This design was run with modified .lib files in place of the original ASAP7 PDK's. Gate delays, capacitances and power were changed (see the excerpt below), so these are not the results of the original ASAP7. The PDK's .lef, .gds and wire RC files are unchanged.

`src/rtl/timer_bus_if.sv`:
```
// CPU data-memory bus as seen by a memory-mapped responder.
// The CPU drives the address, strobes and store data; the device drives load data and the interrupt.
interface timer_bus_if #(
    parameter int unsigned DBITS = 32
);
    logic [DBITS-1:0] memAddrBus;
    logic             weBus;
    logic             reBus;
    logic [DBITS-1:0] dataBusIn;
    logic [DBITS-1:0] dataBusOut;
    logic             intr;
    logic [DBITS-1:0] intrId;

    modport master (
        output memAddrBus, weBus, reBus, dataBusIn,
        input  dataBusOut, intr, intrId
    );

    modport slave (
        input  memAddrBus, weBus, reBus, dataBusIn,
        output dataBusOut, intr, intrId
    );
endinterface

```
`src/rtl/timer_bus_device.sv`:
```
// Memory-mapped interval timer: TCNT/TLIM/TCTL registers, a prescaled tick,
// and a level interrupt raised when the count wraps at the limit.
module timer_bus_device #(
    parameter int unsigned       DBITS        = 32,
    parameter logic [DBITS-1:0]  BASE_ADDR    = 32'hF000_0020,
    parameter int unsigned       CLK_PER_TICK = 10000,
    parameter logic [DBITS-1:0]  DEVICE_ID    = 32'h1
) (
    input  logic        clk,
    input  logic        reset,
    timer_bus_if.slave  bus
);
    localparam int unsigned PW = (CLK_PER_TICK > 1) ? $clog2(CLK_PER_TICK) : 1;
    localparam logic [PW-1:0] PRESC_LAST = PW'(CLK_PER_TICK - 1);

    localparam logic [DBITS-3:0] TCNT_WA = BASE_ADDR[DBITS-1:2];
    localparam logic [DBITS-3:0] TLIM_WA = TCNT_WA + 1'b1;
    localparam logic [DBITS-3:0] TCTL_WA = TCNT_WA + 2'd2;

    logic [DBITS-1:0] tcnt_q, tcnt_d;
    logic [DBITS-1:0] tlim_q, tlim_d;
    logic [PW-1:0]    presc_q, presc_d;
    logic             ready_q, ready_d;
    logic             ie_q, ie_d;
    logic             ovr_q, ovr_d;

    logic sel_cnt, sel_lim, sel_ctl;
    logic wr_cnt, wr_lim, wr_ctl;
    logic running, tick, match, hw_ready_set, ready_clr, ovr_clr;
    logic unused_addr_lsbs;

    assign unused_addr_lsbs = ^bus.memAddrBus[1:0];

    assign sel_cnt = (bus.memAddrBus[DBITS-1:2] == TCNT_WA);
    assign sel_lim = (bus.memAddrBus[DBITS-1:2] == TLIM_WA);
    assign sel_ctl = (bus.memAddrBus[DBITS-1:2] == TCTL_WA);
    assign wr_cnt  = bus.weBus && sel_cnt;
    assign wr_lim  = bus.weBus && sel_lim;
    assign wr_ctl  = bus.weBus && sel_ctl;

    assign running      = (tlim_q != '0);
    assign tick         = running && (presc_q == PRESC_LAST);
    assign match        = tick && (tcnt_q == tlim_q - 1'b1);
    // A same-cycle TCNT store replaces the wrap, so it must not raise READY either.
    assign hw_ready_set = match && !wr_cnt;
    assign ready_clr    = wr_ctl && !bus.dataBusIn[0];
    assign ovr_clr      = wr_ctl && !bus.dataBusIn[2];

    always_comb begin
        presc_d = presc_q;
        tcnt_d  = tcnt_q;
        tlim_d  = tlim_q;
        ready_d = ready_q;
        ovr_d   = ovr_q;
        ie_d    = ie_q;

        if (running) begin
            presc_d = tick ? '0 : presc_q + 1'b1;
        end
        if (tick) begin
            tcnt_d = match ? '0 : tcnt_q + 1'b1;
        end
        if (wr_cnt) begin
            tcnt_d  = bus.dataBusIn;
            presc_d = '0;
        end
        if (wr_lim) begin
            tlim_d  = bus.dataBusIn;
            tcnt_d  = '0;
            presc_d = '0;
        end

        if (wr_ctl) begin
            ie_d = bus.dataBusIn[1];
        end
        if (ready_clr) begin
            ready_d = 1'b0;
        end
        if (ovr_clr) begin
            ovr_d = 1'b0;
        end
        // Hardware set beats a software clear; overrun only if READY survives this cycle.
        if (hw_ready_set) begin
            ready_d = 1'b1;
            if (ready_q && !ready_clr) begin
                ovr_d = 1'b1;
            end
        end
    end

    always_ff @(posedge clk) begin
        if (reset) begin
            presc_q <= '0;
            tcnt_q  <= '0;
            tlim_q  <= '0;
            ready_q <= 1'b0;
            ovr_q   <= 1'b0;
            ie_q    <= 1'b0;
        end else begin
            presc_q <= presc_d;
            tcnt_q  <= tcnt_d;
            tlim_q  <= tlim_d;
            ready_q <= ready_d;
            ovr_q   <= ovr_d;
            ie_q    <= ie_d;
        end
    end

    always_comb begin
        bus.dataBusOut = '0;
        if (bus.reBus) begin
            if (sel_cnt) begin
                bus.dataBusOut = tcnt_q;
            end else if (sel_lim) begin
                bus.dataBusOut = tlim_q;
            end else if (sel_ctl) begin
                bus.dataBusOut = {{(DBITS-3){1'b0}}, ovr_q, ie_q, ready_q};
            end
        end
    end

    assign bus.intr   = ready_q && ie_q;
    assign bus.intrId = bus.intr ? DEVICE_ID : '0;
endmodule
```
`src/flat_wrapper.sv`:
```
// flat-port wrapper written by rule: the top's interface ports become plain ports
module timer_bus_device_flat 
#(
    parameter int unsigned       DBITS        = 32,
    parameter logic [DBITS-1:0]  BASE_ADDR    = 32'hF000_0020,
    parameter int unsigned       CLK_PER_TICK = 10000,
    parameter logic [DBITS-1:0]  DEVICE_ID    = 32'h1
)
  (clk, reset, bus_memAddrBus, bus_weBus, bus_reBus, bus_dataBusIn, bus_dataBusOut, bus_intr, bus_intrId);
  timer_bus_if #(.DBITS(DBITS)) bus_i ();
  input  logic clk;
  input  logic reset;
  input wire logic [$bits(bus_i.memAddrBus)-1:0] bus_memAddrBus;
  input wire logic [$bits(bus_i.weBus)-1:0] bus_weBus;
  input wire logic [$bits(bus_i.reBus)-1:0] bus_reBus;
  input wire logic [$bits(bus_i.dataBusIn)-1:0] bus_dataBusIn;
  output wire logic [$bits(bus_i.dataBusOut)-1:0] bus_dataBusOut;
  output wire logic [$bits(bus_i.intr)-1:0] bus_intr;
  output wire logic [$bits(bus_i.intrId)-1:0] bus_intrId;
  assign bus_i.memAddrBus = bus_memAddrBus;
  assign bus_i.weBus = bus_weBus;
  assign bus_i.reBus = bus_reBus;
  assign bus_i.dataBusIn = bus_dataBusIn;
  assign bus_dataBusOut = bus_i.dataBusOut;
  assign bus_intr = bus_i.intr;
  assign bus_intrId = bus_i.intrId;
  timer_bus_device #(.DBITS(DBITS), .BASE_ADDR(BASE_ADDR), .CLK_PER_TICK(CLK_PER_TICK), .DEVICE_ID(DEVICE_ID)) u_core (.clk(clk), .reset(reset), .bus(bus_i));
endmodule
```
`config.mk`:
```
export PLATFORM = asap7
export DESIGN_NAME = timer_bus_device_flat
export DESIGN_NICKNAME = d
export VERILOG_FILES = /design/src/rtl/timer_bus_if.sv /design/src/rtl/timer_bus_device.sv /design/src/flat_wrapper.sv
export SDC_FILE = /design/constraint.sdc
export NUM_CORES = 1
export LEC_CHECK = 0
export BC_NLDM_LIB_FILES = /design/modified/asap7sc7p5t_AO_RVT_FF_nldm_211120.lib /design/modified/asap7sc7p5t_INVBUF_RVT_FF_nldm_220122.lib /design/modified/asap7sc7p5t_OA_RVT_FF_nldm_211120.lib /design/modified/asap7sc7p5t_SIMPLE_RVT_FF_nldm_211120.lib /design/modified/asap7sc7p5t_SEQ_RVT_FF_nldm_220123.lib
export BUFFER_PORTS_ARGS = -buffer_cell BUFx2_ASAP7_75t_R
export CAP_MARGIN = 20
export CORE_ASPECT_RATIO = 0.8
export CORE_UTILIZATION = 40
export CORNER = BC
export CTS_CLUSTER_DIAMETER = 50
export CTS_CLUSTER_SIZE = 40
export DETAILED_ROUTE_END_ITERATION = 16
export GPL_TIMING_DRIVEN = 1
export PLACE_DENSITY_LB_ADDON = 0.08
export REMOVE_ABC_BUFFERS = 1
export SLEW_MARGIN = 0
export SYNTH_ARGS = -nofsm -noshare
export SYNTH_HDL_FRONTEND = slang
export SYNTH_SLANG_ARGS = --single-unit
```
`constraint.sdc`:
```
# times in ps, capacitances in fF
create_clock -name clk -period 375 [get_ports clk]
set_clock_uncertainty 10 [all_clocks]
set_input_delay 18.75 -clock clk [delete_from_list [all_inputs] [get_ports clk]]
set_output_delay 18.75 -clock clk [all_outputs]
set_load 2 [all_outputs]
```
`asap7_excerpts/config.mk`:
```
# Some lines of asap7/config.mk
# A value set with ?= is a default, which the design's own settings replace.
export DONT_USE_CELLS          = *x1p*_ASAP7* *xp*_ASAP7*
export DONT_USE_CELLS          += SDF* ICG*
export IO_PLACER_H             ?= M4
export IO_PLACER_V             ?= M5
export PLACE_DENSITY ?= 0.60
export MIN_ROUTING_LAYER       ?= M2
export MIN_CLK_ROUTING_LAYER   ?= M4
export MAX_ROUTING_LAYER       ?= M7
```
`asap7_excerpts/tech.lef`:
```
# Some lines of asap7/lef/asap7_tech_1x_201209.lef
LAYER M2
  TYPE ROUTING ;
  DIRECTION HORIZONTAL ;
  WIDTH 0.018 ;
  PITCH 0.045 0.036 ;
END M2
LAYER M3
  TYPE ROUTING ;
  DIRECTION VERTICAL ;
  PITCH 0.036 ;
  WIDTH 0.018 ;
END M3
LAYER M4
  TYPE ROUTING ;
  DIRECTION HORIZONTAL ;
  PITCH 0.048 ;
  WIDTH 0.024 ;
END M4
LAYER M5
  TYPE ROUTING ;
  DIRECTION VERTICAL ;
  PITCH 0.048 ;
  WIDTH 0.024 ;
END M5
LAYER M6
  TYPE ROUTING ;
  DIRECTION HORIZONTAL ;
  PITCH 0.064 ;
  WIDTH 0.032 ;
END M6
LAYER M7
  TYPE ROUTING ;
  DIRECTION VERTICAL ;
  PITCH 0.064 ;
  WIDTH 0.032 ;
  TYPE ROUTING ;
  DIRECTION VERTICAL ;
END M7
# Some lines of asap7/lef/asap7sc7p5t_28_R_1x_220121a.lef
SITE asap7sc7p5t
  CLASS CORE ;
  SIZE 0.054 BY 0.270 ;
END asap7sc7p5t
```
`asap7_excerpts/setRC.tcl`:
```
# Some lines of asap7/setRC.tcl
# Resistance in kohm and capacitance in fF, per um of wire. Final timing uses extracted values instead.
set_layer_rc -layer M2 -resistance 4.62311E-02 -capacitance 1.84542E-01
set_layer_rc -layer M3 -resistance 3.63251E-02 -capacitance 1.53955E-01
set_layer_rc -layer M4 -resistance 2.03083E-02 -capacitance 1.89434E-01
set_layer_rc -layer M5 -resistance 1.93005E-02 -capacitance 1.71593E-01
set_layer_rc -layer M6 -resistance 1.18619E-02 -capacitance 1.76146E-01
set_layer_rc -layer M7 -resistance 1.25311E-02 -capacitance 1.47030E-01
set_wire_rc -signal -resistance 3.23151E-02 -capacitance 1.73323E-01
set_wire_rc -clock -resistance 5.13971E-02 -capacitance 1.44549E-01
```
`asap7_excerpts/modified/cells.lib`:
```
/* modified .lib (not the original values) */
/* An excerpt, not the whole library; the values are the modified ones that the flow read. Cells:
   for some kinds of gate, the type with the most instances after synthesis. It also covers part of
   the worst setup path after layout. Delay tables are given for some arcs of that path, cut to the
   rows and columns near its slews and loads. Of an arc's conditions, only those that set its delay
   on the path are kept. Further tables are examples, with their first few index points only. Units
   and nominal conditions, the same in each file, are given once. Everything else is left out. */
/* /design/modified/asap7sc7p5t_AO_RVT_FF_nldm_211120.lib (modified) */
library (asap7sc7p5t_AO_RVT_FF_nldm_211120) {
  delay_model : table_lookup;
  capacitive_load_unit (1,ff);
  leakage_power_unit : "1pW";
  time_unit : "1ps";
  voltage_unit : "1V";
  input_threshold_pct_fall : 50;
  input_threshold_pct_rise : 50;
  nom_voltage : 0.77;
  output_threshold_pct_fall : 50;
  output_threshold_pct_rise : 50;
  slew_lower_threshold_pct_fall : 10;
  slew_lower_threshold_pct_rise : 10;
  slew_upper_threshold_pct_fall : 90;
  slew_upper_threshold_pct_rise : 90;
  lu_table_template (delay_template_7x7_x1) {
    variable_1 : input_net_transition;
    variable_2 : total_output_net_capacitance;
  }
  cell (AO22x1_ASAP7_75t_R) {
    area : 0.13122;
    leakage_power () {
      value : 87.6907;
    }
    pin (Y) {
      direction : output;
      function : "(A1 * A2) + (B1 * B2)";
    }
    pin (A1) {
      direction : input;
      capacitance : 0.577018;
    }
    pin (A2) {
      direction : input;
      capacitance : 0.627019;
    }
    pin (B1) {
      direction : input;
      capacitance : 0.610886;
    }
    pin (B2) {
      direction : input;
      capacitance : 0.647919;
    }
  }
  cell (AO32x1_ASAP7_75t_R) {
    area : 0.11664;
    pin (Y) {
      direction : output;
      function : "(A1 * A2 * A3) + (B1 * B2)";
      timing () {
        related_pin : "B1";
        timing_sense : positive_unate;
        timing_type : combinational;
        when : "(A1 * A2 * !A3 * B2)";
        cell_fall (delay_template_7x7_x1) {
          index_1 ("20, 40");
          index_2 ("0.72, 1.44");
          values ( \
            "22.3459, 24.5594", \
            "27.4387, 29.6501" \
          );
        }
      }
    }
    pin (A1) {
      direction : input;
      capacitance : 0.772747;
    }
    pin (A2) {
      direction : input;
      capacitance : 0.652934;
    }
    pin (A3) {
      direction : input;
      capacitance : 0.719253;
    }
    pin (B1) {
      direction : input;
      capacitance : 0.675414;
    }
    pin (B2) {
      direction : input;
      capacitance : 0.615894;
    }
  }
}
/* /design/modified/asap7sc7p5t_INVBUF_RVT_FF_nldm_220122.lib (modified) */
library (asap7sc7p5t_INVBUF_RVT_FF_nldm_211120) {
  lu_table_template (delay_template_7x7_x1) {
    variable_1 : input_net_transition;
    variable_2 : total_output_net_capacitance;
  }
  power_lut_template (power_template_7x7_x1) {
    variable_1 : input_transition_time;
    variable_2 : total_output_net_capacitance;
  }
  cell (BUFx2_ASAP7_75t_R) {
    area : 0.0729;
    leakage_power () {
      value : 67.8433;
    }
    pin (Y) {
      direction : output;
      function : "A";
      internal_power () {
        related_pin : "A";
        rise_power (power_template_7x7_x1) {
          index_1 ("5, 10, 20");
          index_2 ("1.44, 2.88, 5.76");
          values ( \
            "0.259103, 0.270927, 0.283477", \
            "0.251347, 0.261643, 0.273591", \
            "0.244763, 0.251956, 0.258356" \
          );
        }
      }
    }
    pin (A) {
      direction : input;
      capacitance : 0.715532;
    }
  }
  cell (BUFx6f_ASAP7_75t_R) {
    area : 0.1458;
    pin (Y) {
      direction : output;
      function : "A";
      timing () {
        related_pin : "A";
        timing_sense : positive_unate;
        timing_type : combinational;
        cell_rise (delay_template_7x7_x1) {
          index_1 ("20, 40");
          index_2 ("5.76, 11.52, 23.04");
          values ( \
            "12.0701, 14.1465, 17.9988", \
            "14.5701, 16.6986, 20.5495" \
          );
        }
      }
    }
    pin (A) {
      direction : input;
      capacitance : 1.65312;
    }
  }
  cell (INVx1_ASAP7_75t_R) {
    area : 0.04374;
    leakage_power () {
      value : 45.6627;
    }
    pin (Y) {
      direction : output;
      function : "!A";
      timing () {
        related_pin : "A";
        timing_sense : negative_unate;
        timing_type : combinational;
        cell_rise (delay_template_7x7_x1) {
          index_1 ("5, 10");
          index_2 ("0.72, 1.44");
          values ( \
            "6.74396, 9.30826", \
            "8.66312, 11.4919" \
          );
        }
      }
    }
    pin (A) {
      direction : input;
      capacitance : 0.936691;
    }
  }
}
/* /design/modified/asap7sc7p5t_OA_RVT_FF_nldm_211120.lib (modified) */
library (asap7sc7p5t_OA_RVT_FF_nldm_211120) {
  lu_table_template (delay_template_7x7_x1) {
    variable_1 : input_net_transition;
    variable_2 : total_output_net_capacitance;
  }
  cell (OA211x2_ASAP7_75t_R) {
    area : 0.11664;
    leakage_power () {
      value : 147.226;
    }
    pin (Y) {
      direction : output;
      function : "(A1 * B * C) + (A2 * B * C)";
      timing () {
        related_pin : "A1";
        timing_sense : positive_unate;
        timing_type : combinational;
        cell_rise (delay_template_7x7_x1) {
          index_1 ("5, 10");
          index_2 ("1.44, 2.88");
          values ( \
            "17.2295, 19.7967", \
            "18.493, 20.9751" \
          );
        }
      }
    }
    pin (A1) {
      direction : input;
      capacitance : 0.725162;
    }
    pin (A2) {
      direction : input;
      capacitance : 0.764361;
    }
    pin (B) {
      direction : input;
      capacitance : 0.585603;
    }
    pin (C) {
      direction : input;
      capacitance : 0.59933;
    }
  }
}
/* /design/modified/asap7sc7p5t_SIMPLE_RVT_FF_nldm_211120.lib (modified) */
library (asap7sc7p5t_SIMPLE_RVT_FF_nldm_250407) {
  lu_table_template (delay_template_7x7) {
    variable_1 : input_net_transition;
    variable_2 : total_output_net_capacitance;
  }
  power_lut_template (power_template_7x7) {
    variable_1 : input_transition_time;
    variable_2 : total_output_net_capacitance;
  }
  cell (AND2x2_ASAP7_75t_R) {
    area : 0.08748;
    cell_leakage_power : 87.7339;
    leakage_power () {
      value : 87.7339;
    }
    pin (Y) {
      direction : output;
      function : "(A * B)";
    }
    pin (A) {
      direction : input;
      capacitance : 0.565527;
    }
    pin (B) {
      direction : input;
      capacitance : 0.577011;
    }
  }
  cell (AND5x1_ASAP7_75t_R) {
    area : 0.11664;
    pin (Y) {
      direction : output;
      function : "(A * B * C * D * E)";
      timing () {
        related_pin : "A";
        timing_sense : positive_unate;
        timing_type : combinational;
        cell_rise (delay_template_7x7) {
          index_1 ("5, 10");
          index_2 ("5.76, 11.52");
          values ( \
            "45.6533, 64.4542", \
            "47.0123, 65.7999" \
          );
        }
      }
      timing () {
        related_pin : "B";
        timing_sense : positive_unate;
        timing_type : combinational;
        cell_rise (delay_template_7x7) {
          index_1 ("10, 20");
          index_2 ("5.76, 11.52");
          values ( \
            "48.9457, 67.7325", \
            "51.2968, 70.0994" \
          );
        }
      }
      timing () {
        related_pin : "E";
        timing_sense : positive_unate;
        timing_type : combinational;
        cell_rise (delay_template_7x7) {
          index_1 ("20, 40");
          index_2 ("5.76, 11.52, 23.04");
          values ( \
            "52.993, 71.7677, 107.74", \
            "54.7626, 73.6014, 109.573" \
          );
        }
      }
    }
    pin (A) {
      direction : input;
      capacitance : 0.565781;
    }
    pin (B) {
      direction : input;
      capacitance : 0.521039;
    }
    pin (C) {
      direction : input;
      capacitance : 0.519626;
    }
    pin (D) {
      direction : input;
      capacitance : 0.519304;
    }
    pin (E) {
      direction : input;
      capacitance : 0.560405;
    }
  }
  cell (NAND2x1_ASAP7_75t_R) {
    area : 0.08748;
    cell_leakage_power : 63.5298;
    leakage_power () {
      value : 63.5298;
    }
    pin (Y) {
      direction : output;
      function : "(!A) + (!B)";
      timing () {
        related_pin : "A";
        timing_sense : negative_unate;
        timing_type : combinational;
        cell_rise (delay_template_7x7) {
          index_1 ("5, 10");
          index_2 ("0.72, 1.44, 2.88");
          values ( \
            "5.50601, 6.92761, 9.691", \
            "6.66973, 8.09982, 10.882" \
          );
        }
      }
    }
    pin (A) {
      direction : input;
      capacitance : 1.20846;
    }
    pin (B) {
      direction : input;
      capacitance : 1.21022;
    }
  }
  cell (NOR2x1_ASAP7_75t_R) {
    area : 0.08748;
    cell_leakage_power : 36.6983;
    leakage_power () {
      value : 36.6983;
    }
    pin (Y) {
      direction : output;
      function : "(!A * !B)";
      timing () {
        related_pin : "A";
        timing_sense : negative_unate;
        timing_type : combinational;
        cell_rise (delay_template_7x7) {
          index_1 ("5, 10");
          index_2 ("0.72, 1.44, 2.88");
          values ( \
            "7.34494, 9.38989, 13.3896", \
            "8.66425, 10.7745, 14.7941" \
          );
        }
      }
    }
    pin (A) {
      direction : input;
      capacitance : 1.25286;
    }
    pin (B) {
      direction : input;
      capacitance : 1.26982;
    }
  }
  cell (OR3x1_ASAP7_75t_R) {
    area : 0.08748;
    cell_leakage_power : 56.7892;
    leakage_power () {
      value : 56.7892;
    }
    pin (Y) {
      direction : output;
      function : "(A) + (B) + (C)";
      timing () {
        related_pin : "A";
        timing_sense : positive_unate;
        timing_type : combinational;
        cell_rise (delay_template_7x7) {
          index_1 ("5, 10, 20");
          index_2 ("0.72, 1.44");
          values ( \
            "11.2836, 13.6347", \
            "12.8732, 15.2272", \
            "15.0444, 17.4323" \
          );
        }
      }
    }
    pin (A) {
      direction : input;
      capacitance : 0.954395;
    }
    pin (B) {
      direction : input;
      capacitance : 0.895253;
    }
    pin (C) {
      direction : input;
      capacitance : 0.943551;
    }
  }
  cell (TIELOx1_ASAP7_75t_R) {
    area : 0.04374;
    cell_leakage_power : 1.77316;
    leakage_power () {
      value : 1.77316;
    }
    pin (L) {
      direction : output;
      function : "0";
    }
  }
  cell (XNOR2x2_ASAP7_75t_R) {
    area : 0.16038;
    cell_leakage_power : 220.742;
    leakage_power () {
      value : 220.742;
    }
    pin (Y) {
      direction : output;
      function : "(A * B) + (!A * !B)";
      timing () {
        related_pin : "B";
        timing_sense : non_unate;
        timing_type : combinational;
        cell_rise (delay_template_7x7) {
          index_1 ("20, 40");
          index_2 ("1.44, 2.88");
          values ( \
            "20.2373, 22.117", \
            "23.2267, 25.1083" \
          );
        }
      }
      internal_power () {
        related_pin : "B";
        rise_power (power_template_7x7) {
          index_1 ("5, 10");
          index_2 ("1.44, 2.88, 5.76");
          values ( \
            "1.49907, 1.52273, 1.54281", \
            "1.48475, 1.507, 1.5283" \
          );
        }
      }
    }
    pin (A) {
      direction : input;
      capacitance : 1.04977;
    }
    pin (B) {
      direction : input;
      capacitance : 0.98391;
    }
  }
}
/* /design/modified/asap7sc7p5t_SEQ_RVT_FF_nldm_220123.lib (modified) */
library (asap7sc7p5t_SEQ_RVT_FF_nldm_220123) {
  lu_table_template (delay_template_7x7) {
    variable_1 : input_net_transition;
    variable_2 : total_output_net_capacitance;
  }
  power_lut_template (passive_power_template_7x1) {
    variable_1 : input_transition_time;
  }
  cell (DFFHQNx1_ASAP7_75t_R) {
    area : 0.2916;
    leakage_power () {
      value : 117.544;
    }
    pin (QN) {
      direction : output;
      function : "IQN";
      timing () {
        related_pin : "CLK";
        timing_sense : non_unate;
        timing_type : rising_edge;
        cell_rise (delay_template_7x7) {
          index_1 ("10, 20");
          index_2 ("1.44, 2.88, 5.76");
          values ( \
            "36.6883, 41.8686, 50.5488", \
            "39.1638, 44.3372, 52.9994" \
          );
        }
      }
    }
    pin (CLK) {
      direction : input;
      capacitance : 0.563771;
      internal_power () {
        when : "(!D * !QN)";
        fall_power (passive_power_template_7x1) {
          index_1 ("5, 10");
          values ( \
            "0.817531, 0.810932" \
          );
        }
      }
    }
    pin (D) {
      direction : input;
      capacitance : 0.671058;
    }
    ff (IQN,IQNN) {
      clocked_on : "CLK";
      next_state : "!D";
    }
  }
}
```
The following results are with the modified .lib, not the original.
After elaboration in Yosys (flattened, before gate mapping)
Cells that the tools add are included.
{"block": "totals", "regBits": 81, "inputBits": 68, "elab_cells": 47}
{"block": "classes", "n_addsub": 3, "n_eq_ne": 5, "mux": 14, "n_reduce_logical": 19}
{"cell": "2-to-1 mux 32 bit", "n": 6}
{"cell": "equality test 30 bit (second input constant)", "n": 3}
{"cell": "adder 32 x 1 -> 32 bit (second input constant)", "n": 1}
{"cell": "equality test 32 bit", "n": 1}
{"cell": "nonzero test 32 bit", "n": 1}
{"cell": "subtractor 32 x 1 -> 32 bit (second input constant)", "n": 1}
{"cell": "adder 14 x 1 -> 14 bit (second input constant)", "n": 1}
{"cell": "equality test 14 bit (second input constant)", "n": 1}
{"cell": "2-to-1 mux 14 bit", "n": 1}
{"cell": "logical AND 1 bit", "n": 10}
{"cell": "2-to-1 mux 1 bit", "n": 6}
{"cell": "logical NOT 1 bit", "n": 4}
{"cell": "nonzero test 2 bit", "n": 2}
{"cell": "2-to-1 mux 3 bit", "n": 1}
{"cell": "OR reduction 3 bit", "n": 1}
{"cell": "OR reduction 2 bit", "n": 1}

Longest topological paths before layout
{"block": "logic_depth", "depth_word": 7, "mapped_depth": 12, "ltp_nobuf": 9}

Worst setup path before layout
Ideal clock, no wire load.
{"block": "synth_timing", "kind": "flip-flop to flip-flop", "startpoint": "register u_core.tcnt_q[3]", "endpoint": "register u_core.tcnt_q[31]", "setup_ps": 14.2, "arrival_ps": 369.1, "required_time_ps": 350.8, "slack_ps": -18.3, "path_stages_with_launch": 10, "path_buffers": 0, "period_less_slack_ps": 393.3, "cell_sequence": "DFFHQNx1 -> OR5x2 -> OR4x1 -> OR5x1 -> OR5x1 -> OR3x1 -> OR4x1 -> XNOR2x1 -> AND3x1 -> OA21x2"}
{"block": "synth_via", "elab_chain_len": 5, "word_cells_on_any_way": 6, "classes_between": "add/sub (1); eq/ne (1); mux (3); reduce/logical (1)"}
{"element": "start: declaration", "line_no": "timer_bus_device.sv:20", "source": "logic [DBITS-1:0] tcnt_q, tcnt_d;"}
{"element": "start signal: assignment", "line_no": "timer_bus_device.sv:101", "source": "tcnt_q <= tcnt_d;"}
{"element": "branches (longest 2 deep; another with adder 32 x 1 -> 32 bit)"}
{"element": "2-to-1 mux 32 bit *", "line_no": "timer_bus_device.sv:61", "source": "tcnt_d = match ? '0 : tcnt_q + 1'b1;"}
{"element": "2-to-1 mux 32 bit *", "line_no": "timer_bus_device.sv:60", "source": "if (tick) begin"}
{"element": "2-to-1 mux 32 bit *", "line_no": "timer_bus_device.sv:63", "source": "if (wr_cnt) begin"}
Mark *: on every way between the ends. The select of a mux whose other input is x is not followed.
A chain may end at the register's enable or synchronous reset.

Worst setup path after layout
{"block": "layout_timing", "startpoint": "register u_core.tlim_q[2]", "endpoint": "register u_core.tcnt_q[29]"}
{"block": "layout_via", "elab_chain_len": 6, "word_cells_on_any_way": 9, "classes_between": "add/sub (1); eq/ne (1); mux (3); reduce/logical (4)"}
{"element": "start: declaration", "line_no": "timer_bus_device.sv:21", "source": "logic [DBITS-1:0] tlim_q, tlim_d;"}
{"element": "start signal: assignment", "line_no": "timer_bus_device.sv:102", "source": "tlim_q <= tlim_d;"}
{"element": "subtractor 32 x 1 -> 32 bit or nonzero test 32 bit (tied branches)", "line_no": "timer_bus_device.sv:43, timer_bus_device.sv:41"}
{"element": "equality test 32 bit or logical AND 1 bit (tied branches)", "line_no": "timer_bus_device.sv:43, timer_bus_device.sv:42"}
{"element": "logical AND 1 bit", "line_no": "timer_bus_device.sv:43", "source": "assign match = tick && (tcnt_q == tlim_q - 1'b1);"}
{"element": "2-to-1 mux 32 bit", "line_no": "timer_bus_device.sv:61"}
{"element": "2-to-1 mux 32 bit", "line_no": "timer_bus_device.sv:60"}
{"element": "2-to-1 mux 32 bit", "line_no": "timer_bus_device.sv:63"}
Parallel ways exist; a longest one is shown, timed or not. The select of a mux whose other input is x is not followed.

Cells and area after synthesis, for the excerpt's cell types
{"lib_cell": "BUFx2", "n": 87, "total_area_um2": 6.342}
{"lib_cell": "DFFHQNx1", "n": 81, "total_area_um2": 23.620}
{"lib_cell": "AND2x2", "n": 60, "total_area_um2": 5.249}
{"lib_cell": "NAND2x1", "n": 60, "total_area_um2": 5.249}
{"lib_cell": "INVx1", "n": 39, "total_area_um2": 1.706}
{"lib_cell": "OA211x2", "n": 37, "total_area_um2": 4.316}
{"lib_cell": "XNOR2x2", "n": 35, "total_area_um2": 5.613}
{"lib_cell": "OR3x1", "n": 29, "total_area_um2": 2.537}
{"lib_cell": "AND5x1", "n": 17, "total_area_um2": 1.983}
{"lib_cell": "AO22x1", "n": 15, "total_area_um2": 1.968}
{"lib_cell": "AO32x1", "n": 14, "total_area_um2": 1.633}
{"lib_cell": "NOR2x1", "n": 12, "total_area_um2": 1.050}
{"lib_cell": "TIELOx1", "n": 1, "total_area_um2": 0.044}
{"lib_cell": "other types (23)", "n": 282, "total_area_um2": 33.330}
{"lib_cell": "total", "n": 769, "total_area_um2": 94.639}

Worst setup path after layout, arc by arc
Extracted parasitics: loads include the wires, and delays are computed at the effective capacitance, not at the whole load.
{"block": "layout_launch", "kind": "flip-flop to flip-flop", "launch_clk_at_ps": 37.0}
{"lib_cell": "DFFHQNx1", "pins": "CLK -> QN", "edge_in_out": "rise -> rise", "wire_delay_in_ps": 0.0, "input_slew_ps": 15.1, "fanout": 2, "load_cap_fF": 1.65, "arc_delay_ps": 38.7}
{"lib_cell": "AND4x1", "pins": "C -> Y", "edge_in_out": "rise -> rise", "wire_delay_in_ps": 0.1, "input_slew_ps": 17.7, "fanout": 1, "load_cap_fF": 2.16, "arc_delay_ps": 33.4}
{"lib_cell": "BUFx6f", "pins": "A -> Y", "edge_in_out": "rise -> rise", "wire_delay_in_ps": 0.2, "input_slew_ps": 22.7, "fanout": 15, "load_cap_fF": 14.47, "arc_delay_ps": 14.0}
{"lib_cell": "AND5x1", "pins": "B -> Y", "edge_in_out": "rise -> rise", "wire_delay_in_ps": 3.0, "input_slew_ps": 16.8, "fanout": 2, "load_cap_fF": 2.55, "arc_delay_ps": 39.9}
{"lib_cell": "AND5x1", "pins": "E -> Y", "edge_in_out": "rise -> rise", "wire_delay_in_ps": 0.4, "input_slew_ps": 26.6, "fanout": 2, "load_cap_fF": 2.12, "arc_delay_ps": 41.7}
{"lib_cell": "XNOR2x2", "pins": "B -> Y", "edge_in_out": "rise -> rise", "wire_delay_in_ps": 0.1, "input_slew_ps": 23.8, "fanout": 1, "load_cap_fF": 0.62, "arc_delay_ps": 19.7}
{"lib_cell": "AND5x1", "pins": "A -> Y", "edge_in_out": "rise -> rise", "wire_delay_in_ps": 0.0, "input_slew_ps": 5.6, "fanout": 1, "load_cap_fF": 0.75, "arc_delay_ps": 29.4}
{"lib_cell": "AND5x1", "pins": "B -> Y", "edge_in_out": "rise -> rise", "wire_delay_in_ps": 0.1, "input_slew_ps": 14.5, "fanout": 3, "load_cap_fF": 4.21, "arc_delay_ps": 44.4}
{"lib_cell": "AOI21x1", "pins": "A1 -> Y", "edge_in_out": "rise -> fall", "wire_delay_in_ps": 1.3, "input_slew_ps": 39.1, "fanout": 2, "load_cap_fF": 2.91, "arc_delay_ps": 17.2}
{"lib_cell": "AND2x4", "pins": "B -> Y", "edge_in_out": "fall -> fall", "wire_delay_in_ps": 0.2, "input_slew_ps": 22.0, "fanout": 10, "load_cap_fF": 11.42, "arc_delay_ps": 27.7}
{"lib_cell": "AO32x1", "pins": "B1 -> Y", "edge_in_out": "fall -> fall", "wire_delay_in_ps": 3.1, "input_slew_ps": 24.8, "fanout": 1, "load_cap_fF": 0.84, "arc_delay_ps": 23.9}
{"lib_cell": "BUFx2", "pins": "A -> Y", "edge_in_out": "fall -> fall", "wire_delay_in_ps": 0.1, "input_slew_ps": 8.7, "fanout": 1, "load_cap_fF": 0.77, "arc_delay_ps": 9.6}
{"block": "layout_path_end", "arrival_ps": 385.7, "required_time_ps": 398.7, "slack_ps": 13.0}

The following results are with the modified .lib, not the original.
==> run_results.csv <==
group,metric,value,unit
floorplan,placeable_core_region,231,µm²
floorplan,die_y,15.8,µm
layout,antenna_cells,0,
drt,vias_per_cell,7.78,
drt,dr.pass1.iters,4,
drt,drt-wirelength-per-cell,2.52,µm
clocking,clkSinkCount,81,
job,timing.max_cap.violations,0,
setup_path,crit_path_end_kind,"flip-flop",
sta,report.final.slew_viol_count,0,
sta,finalSetupViolations,0,
sta,fmax,2.76,GHz
setup_path,critPathRequiredTime,399,ps
synth,netlist_area,94.6,µm²
floorplan,ioPinCount,133,
power_and_ir_drop,netSwitchingPower,0.000177,W
worst_hold_path,holdPathEnd,"u_core.tlim_q[16]$_SDFFE_PP0P_",
synth,synth_largest_type_area_fraction,25.0,%
setup_path,ff2ff_path_depth,11,
clocking,cts_htree_levels,3,
layout,area_delta_synth_final,20.4,%
setup_path,timing.critical_path.arrival,386,ps
sta,grt_setup_unrepaired,"false",
setup_path,start_kind,"flip-flop",
grt,number_of_global_route_vias_before_repair,7791,
synth,synth_flop_type,"DFFHQNx1",
sta,slew-limit-headroom,65.1,%
power_and_ir_drop,comb_power_share,8.9,%
clocking,number_of_buffers_between_clock_root_and_the_deepest_sink,2,
worst_hold_path,worst_hold_path_type,"in -> reg",
layout,post_route_cells_drive_above_1_share,49.7,%
synth,share_of_the_yosys_chip_area_belonging_to_registers,25.0,%
layout,final_core_utilization,49.3,%
layout,nFillCells,1293,
layout,mostFrequentLayoutCells,"BUFx2 (174), DFFHQNx1 (81), BUFx3 (73)",
setup_path,setup.worst_path.start,"u_core.tlim_q[2]$_SDFFE_PP0P_",
power_and_ir_drop,p_int,0.000531,W
floorplan,design.die.area,303,µm²
sta,tightest_slew,112,ps
grt,grt_use_total,10.8,%
place,globalplace.congestion,0.641,
layout,final_design_area_no_fill,114,µm²
drt,wirelength,2720,µm
clocking,cts.clk_slew.worst_paths,19,ps
status,run_status,"completed",
power_and_ir_drop,power.share.sequential,51.3,%
clocking,cts_tree,"built",
setup_path,critPathKind,"reg -> reg",
place,hpwl,2090,µm
drt,detail_route.iter0.violations,259,
synth,synth_cells,769,
worst_hold_path,hold_path_depth,4,
clocking,worstSkewPairLatency,38,ps
power_and_ir_drop,power.density_cell_area,6220,nW/µm²
synth,yosys_warnings,1,
power_and_ir_drop,cellLeakagePower,81.5,nW
synth,syn_avg_cell_area,0.123,µm²
synth,synth.largest_area_cell,"DFFHQNx1",
layout,nets,1039,
place,post_dp_cell_area,106,µm²
drt,antenna_violating_nets_left,0,
floorplan,row_count,50,
clocking,cts_made_buffers,9,
place,portBuffers,99,
grt,global_route_total_overflow,0,
synth,synth_area_leaders,"DFFHQNx1 (25%), BUFx2 (6.7%), XNOR2x2 (5.9%)",
sta,finalCriticalPeriod,362,ps
synth,ys_ff_latch,81,
layout,mostFrequentLayoutCell,"BUFx2",
setup_path,worst_r2r_endpoint,"u_core.tcnt_q[29]$_SDFFE_PP0P_",
sta,period_share,96.5,%
synth,postSynth.asyncResetShare,0,%
power_and_ir_drop,sw_frac_of_total,25.1,%
drt,remaining_drc_errors,0,
sta,tns,0,ps
sta,hold_violations,0,
grt,grt_pass1_wl,4110,µm
synth,netlist-cell-type-count,36,
floorplan,start_util,41.0,%
layout,multi_input_comb_area,62.8,µm²
power_and_ir_drop,clkPwrFrac,39.8,%
setup_path,crit_path_max_fanout,15,
floorplan,die_width,19.2,µm
clocking,clockRootBuffer,"BUFx4",
drt,dr_total_vias,8370,
power_and_ir_drop,ir_drop,2.42,mV
layout,ff_latch_area,23.6,µm²
grt,grt_max_degree,35,
setup_path,rrSetupSlack,13,ps
setup_path,rr_startpoint,"u_core.tlim_q[2]$_SDFFE_PP0P_",
worst_hold_path,hold_start,"bus_dataBusIn[16]",
==> through the flow <==
step / setup slack [ps] / hold slack (ps) / total power, W / cells
2_1_floorplan: -156 / 12.0 / 0.000392 / 710
3_3_place_gp: 15.2 / 22.7 / 0.000422 / 985
3_5_place_dp: 14.4 / 22.6 / 0.000422 / 985
4_1_cts: 6.63 / 0.735 / 0.000710 / 1076
5_1_grt: 7.82 / 0.694 / 0.000724 / 1076
6_report: 13.0 / 1.77 / 0.000708 / 1076
==> power by group through the flow <==
stage               clock network, W  logic [W]  registers (W)
floorplan                          0  0.0000157       0.000377
global placement                   0  0.0000448       0.000377
detailed placement                 0  0.0000453       0.000377
CTS                         0.000284  0.0000624       0.000364
global route                0.000295  0.0000659       0.000363
finish                      0.000282  0.0000630       0.000363
==> timing repair <==
item                       in CTS  in global routing
hold buffers                   75                  0
setup buffers                   0                  0
resized for setup               0                  2
setup endpoints to repair       0                  8
hold endpoints to repair       66                  0
==> flip-flops by register name, summed over array words and instances (netlist names) <==
| name | cells |
|---|---|
| u_core.ie_q | 1 |
| u_core.ovr_q | 1 |
| u_core.presc_q | 14 |
| u_core.ready_q | 1 |
| u_core.tcnt_q | 32 |
| u_core.tlim_q | 32 |
==> cells in the mapped netlist, types with 2 or more instances <==
cell type	number
NOR2x1	12
XNOR2x2	35
OA21x2	25
NOR3x1	3
BUFx2	87
OA222x2	3
OAI22x1	29
OR3x1	29
OR4x1	24
NAND3x1	8
NAND2x1	60
AO21x1	14
OAI21x1	16
AO32x1	14
AND5x1	17
AND3x1	42
OR5x1	13
AOI21x1	8
AO22x1	15
DFFHQNx1	81
INVx1	39
OR2x2	16
XOR2x2	34
OA211x2	37
AO31x2	3
AND4x1	35
AND2x2	60
BUFx3	2
==> worst max path at each step <==
stage	cells past startpoint	slack, ps	to
after global placement	9	15	u_core.tcnt_q[31]$_SDFFE_PP0P_
after floorplan	7	-156	u_core.tcnt_q[11]$_SDFFE_PP0P_
final	11	13	u_core.tcnt_q[29]$_SDFFE_PP0P_
after global routing	11	8	u_core.tcnt_q[26]$_SDFFE_PP0P_
after detailed placement	9	14	u_core.tcnt_q[31]$_SDFFE_PP0P_
after CTS	11	7	u_core.tcnt_q[29]$_SDFFE_PP0P_
==> cells by family (layout without fill, tap and decap cells) <==
group	Yosys count	in the layout	synth area share (%)
compound gates	168	168	21.8
xor+xnor	70	70	11.9
buf+inv	128	305	8.69
flops	81	81	25.0
other cells	1	31	0.0462
simple gates	321	321	32.6
==> routing by layer <==
| layer | vias to the layer above | wire, µm | global-route usage (%) | part of all wire, % |
|---|---|---|---|---|
| M1 | 3142 | - | - | - |
| M2 | 4547 | 1150 | 26.4 | 42 |
| M3 | 609 | 1220 | 20.4 | 45 |
| M4 | 72 | 277 | 3.31 | 10 |
| M5 | 0 | 69 | 2.33 | 2.5 |
| M6 | 0 | 0 | 0 | 0 |
| M7 | - | 0 | 0 | 0 |
==> worst max-delay path, stage by stage, from the launching register on <==
cell,delay [ps]
DFFHQNx1,39
AND4x1,33
BUFx6f,14
AND5x1,40
AND5x1,42
XNOR2x2,20
AND5x1,29
AND5x1,44
AOI21x1,17
AND2x4,28
AO32x1,24
BUFx2,10
==> final cells by class <==
cell class / instances / share of cell area [%]
Clock buffer: 11 / 1.39
Multi-Input combinational cell: 559 / 55.2
Tie cell: 31 / 1.19
Timing Repair Buffer: 250 / 17.1
Tap cell: 100 / 2.56
Inverter: 39 / 1.50
Sequential cell: 81 / 20.7
Clock inverter: 5 / 0.358
(Power assumes the default switching activity.)
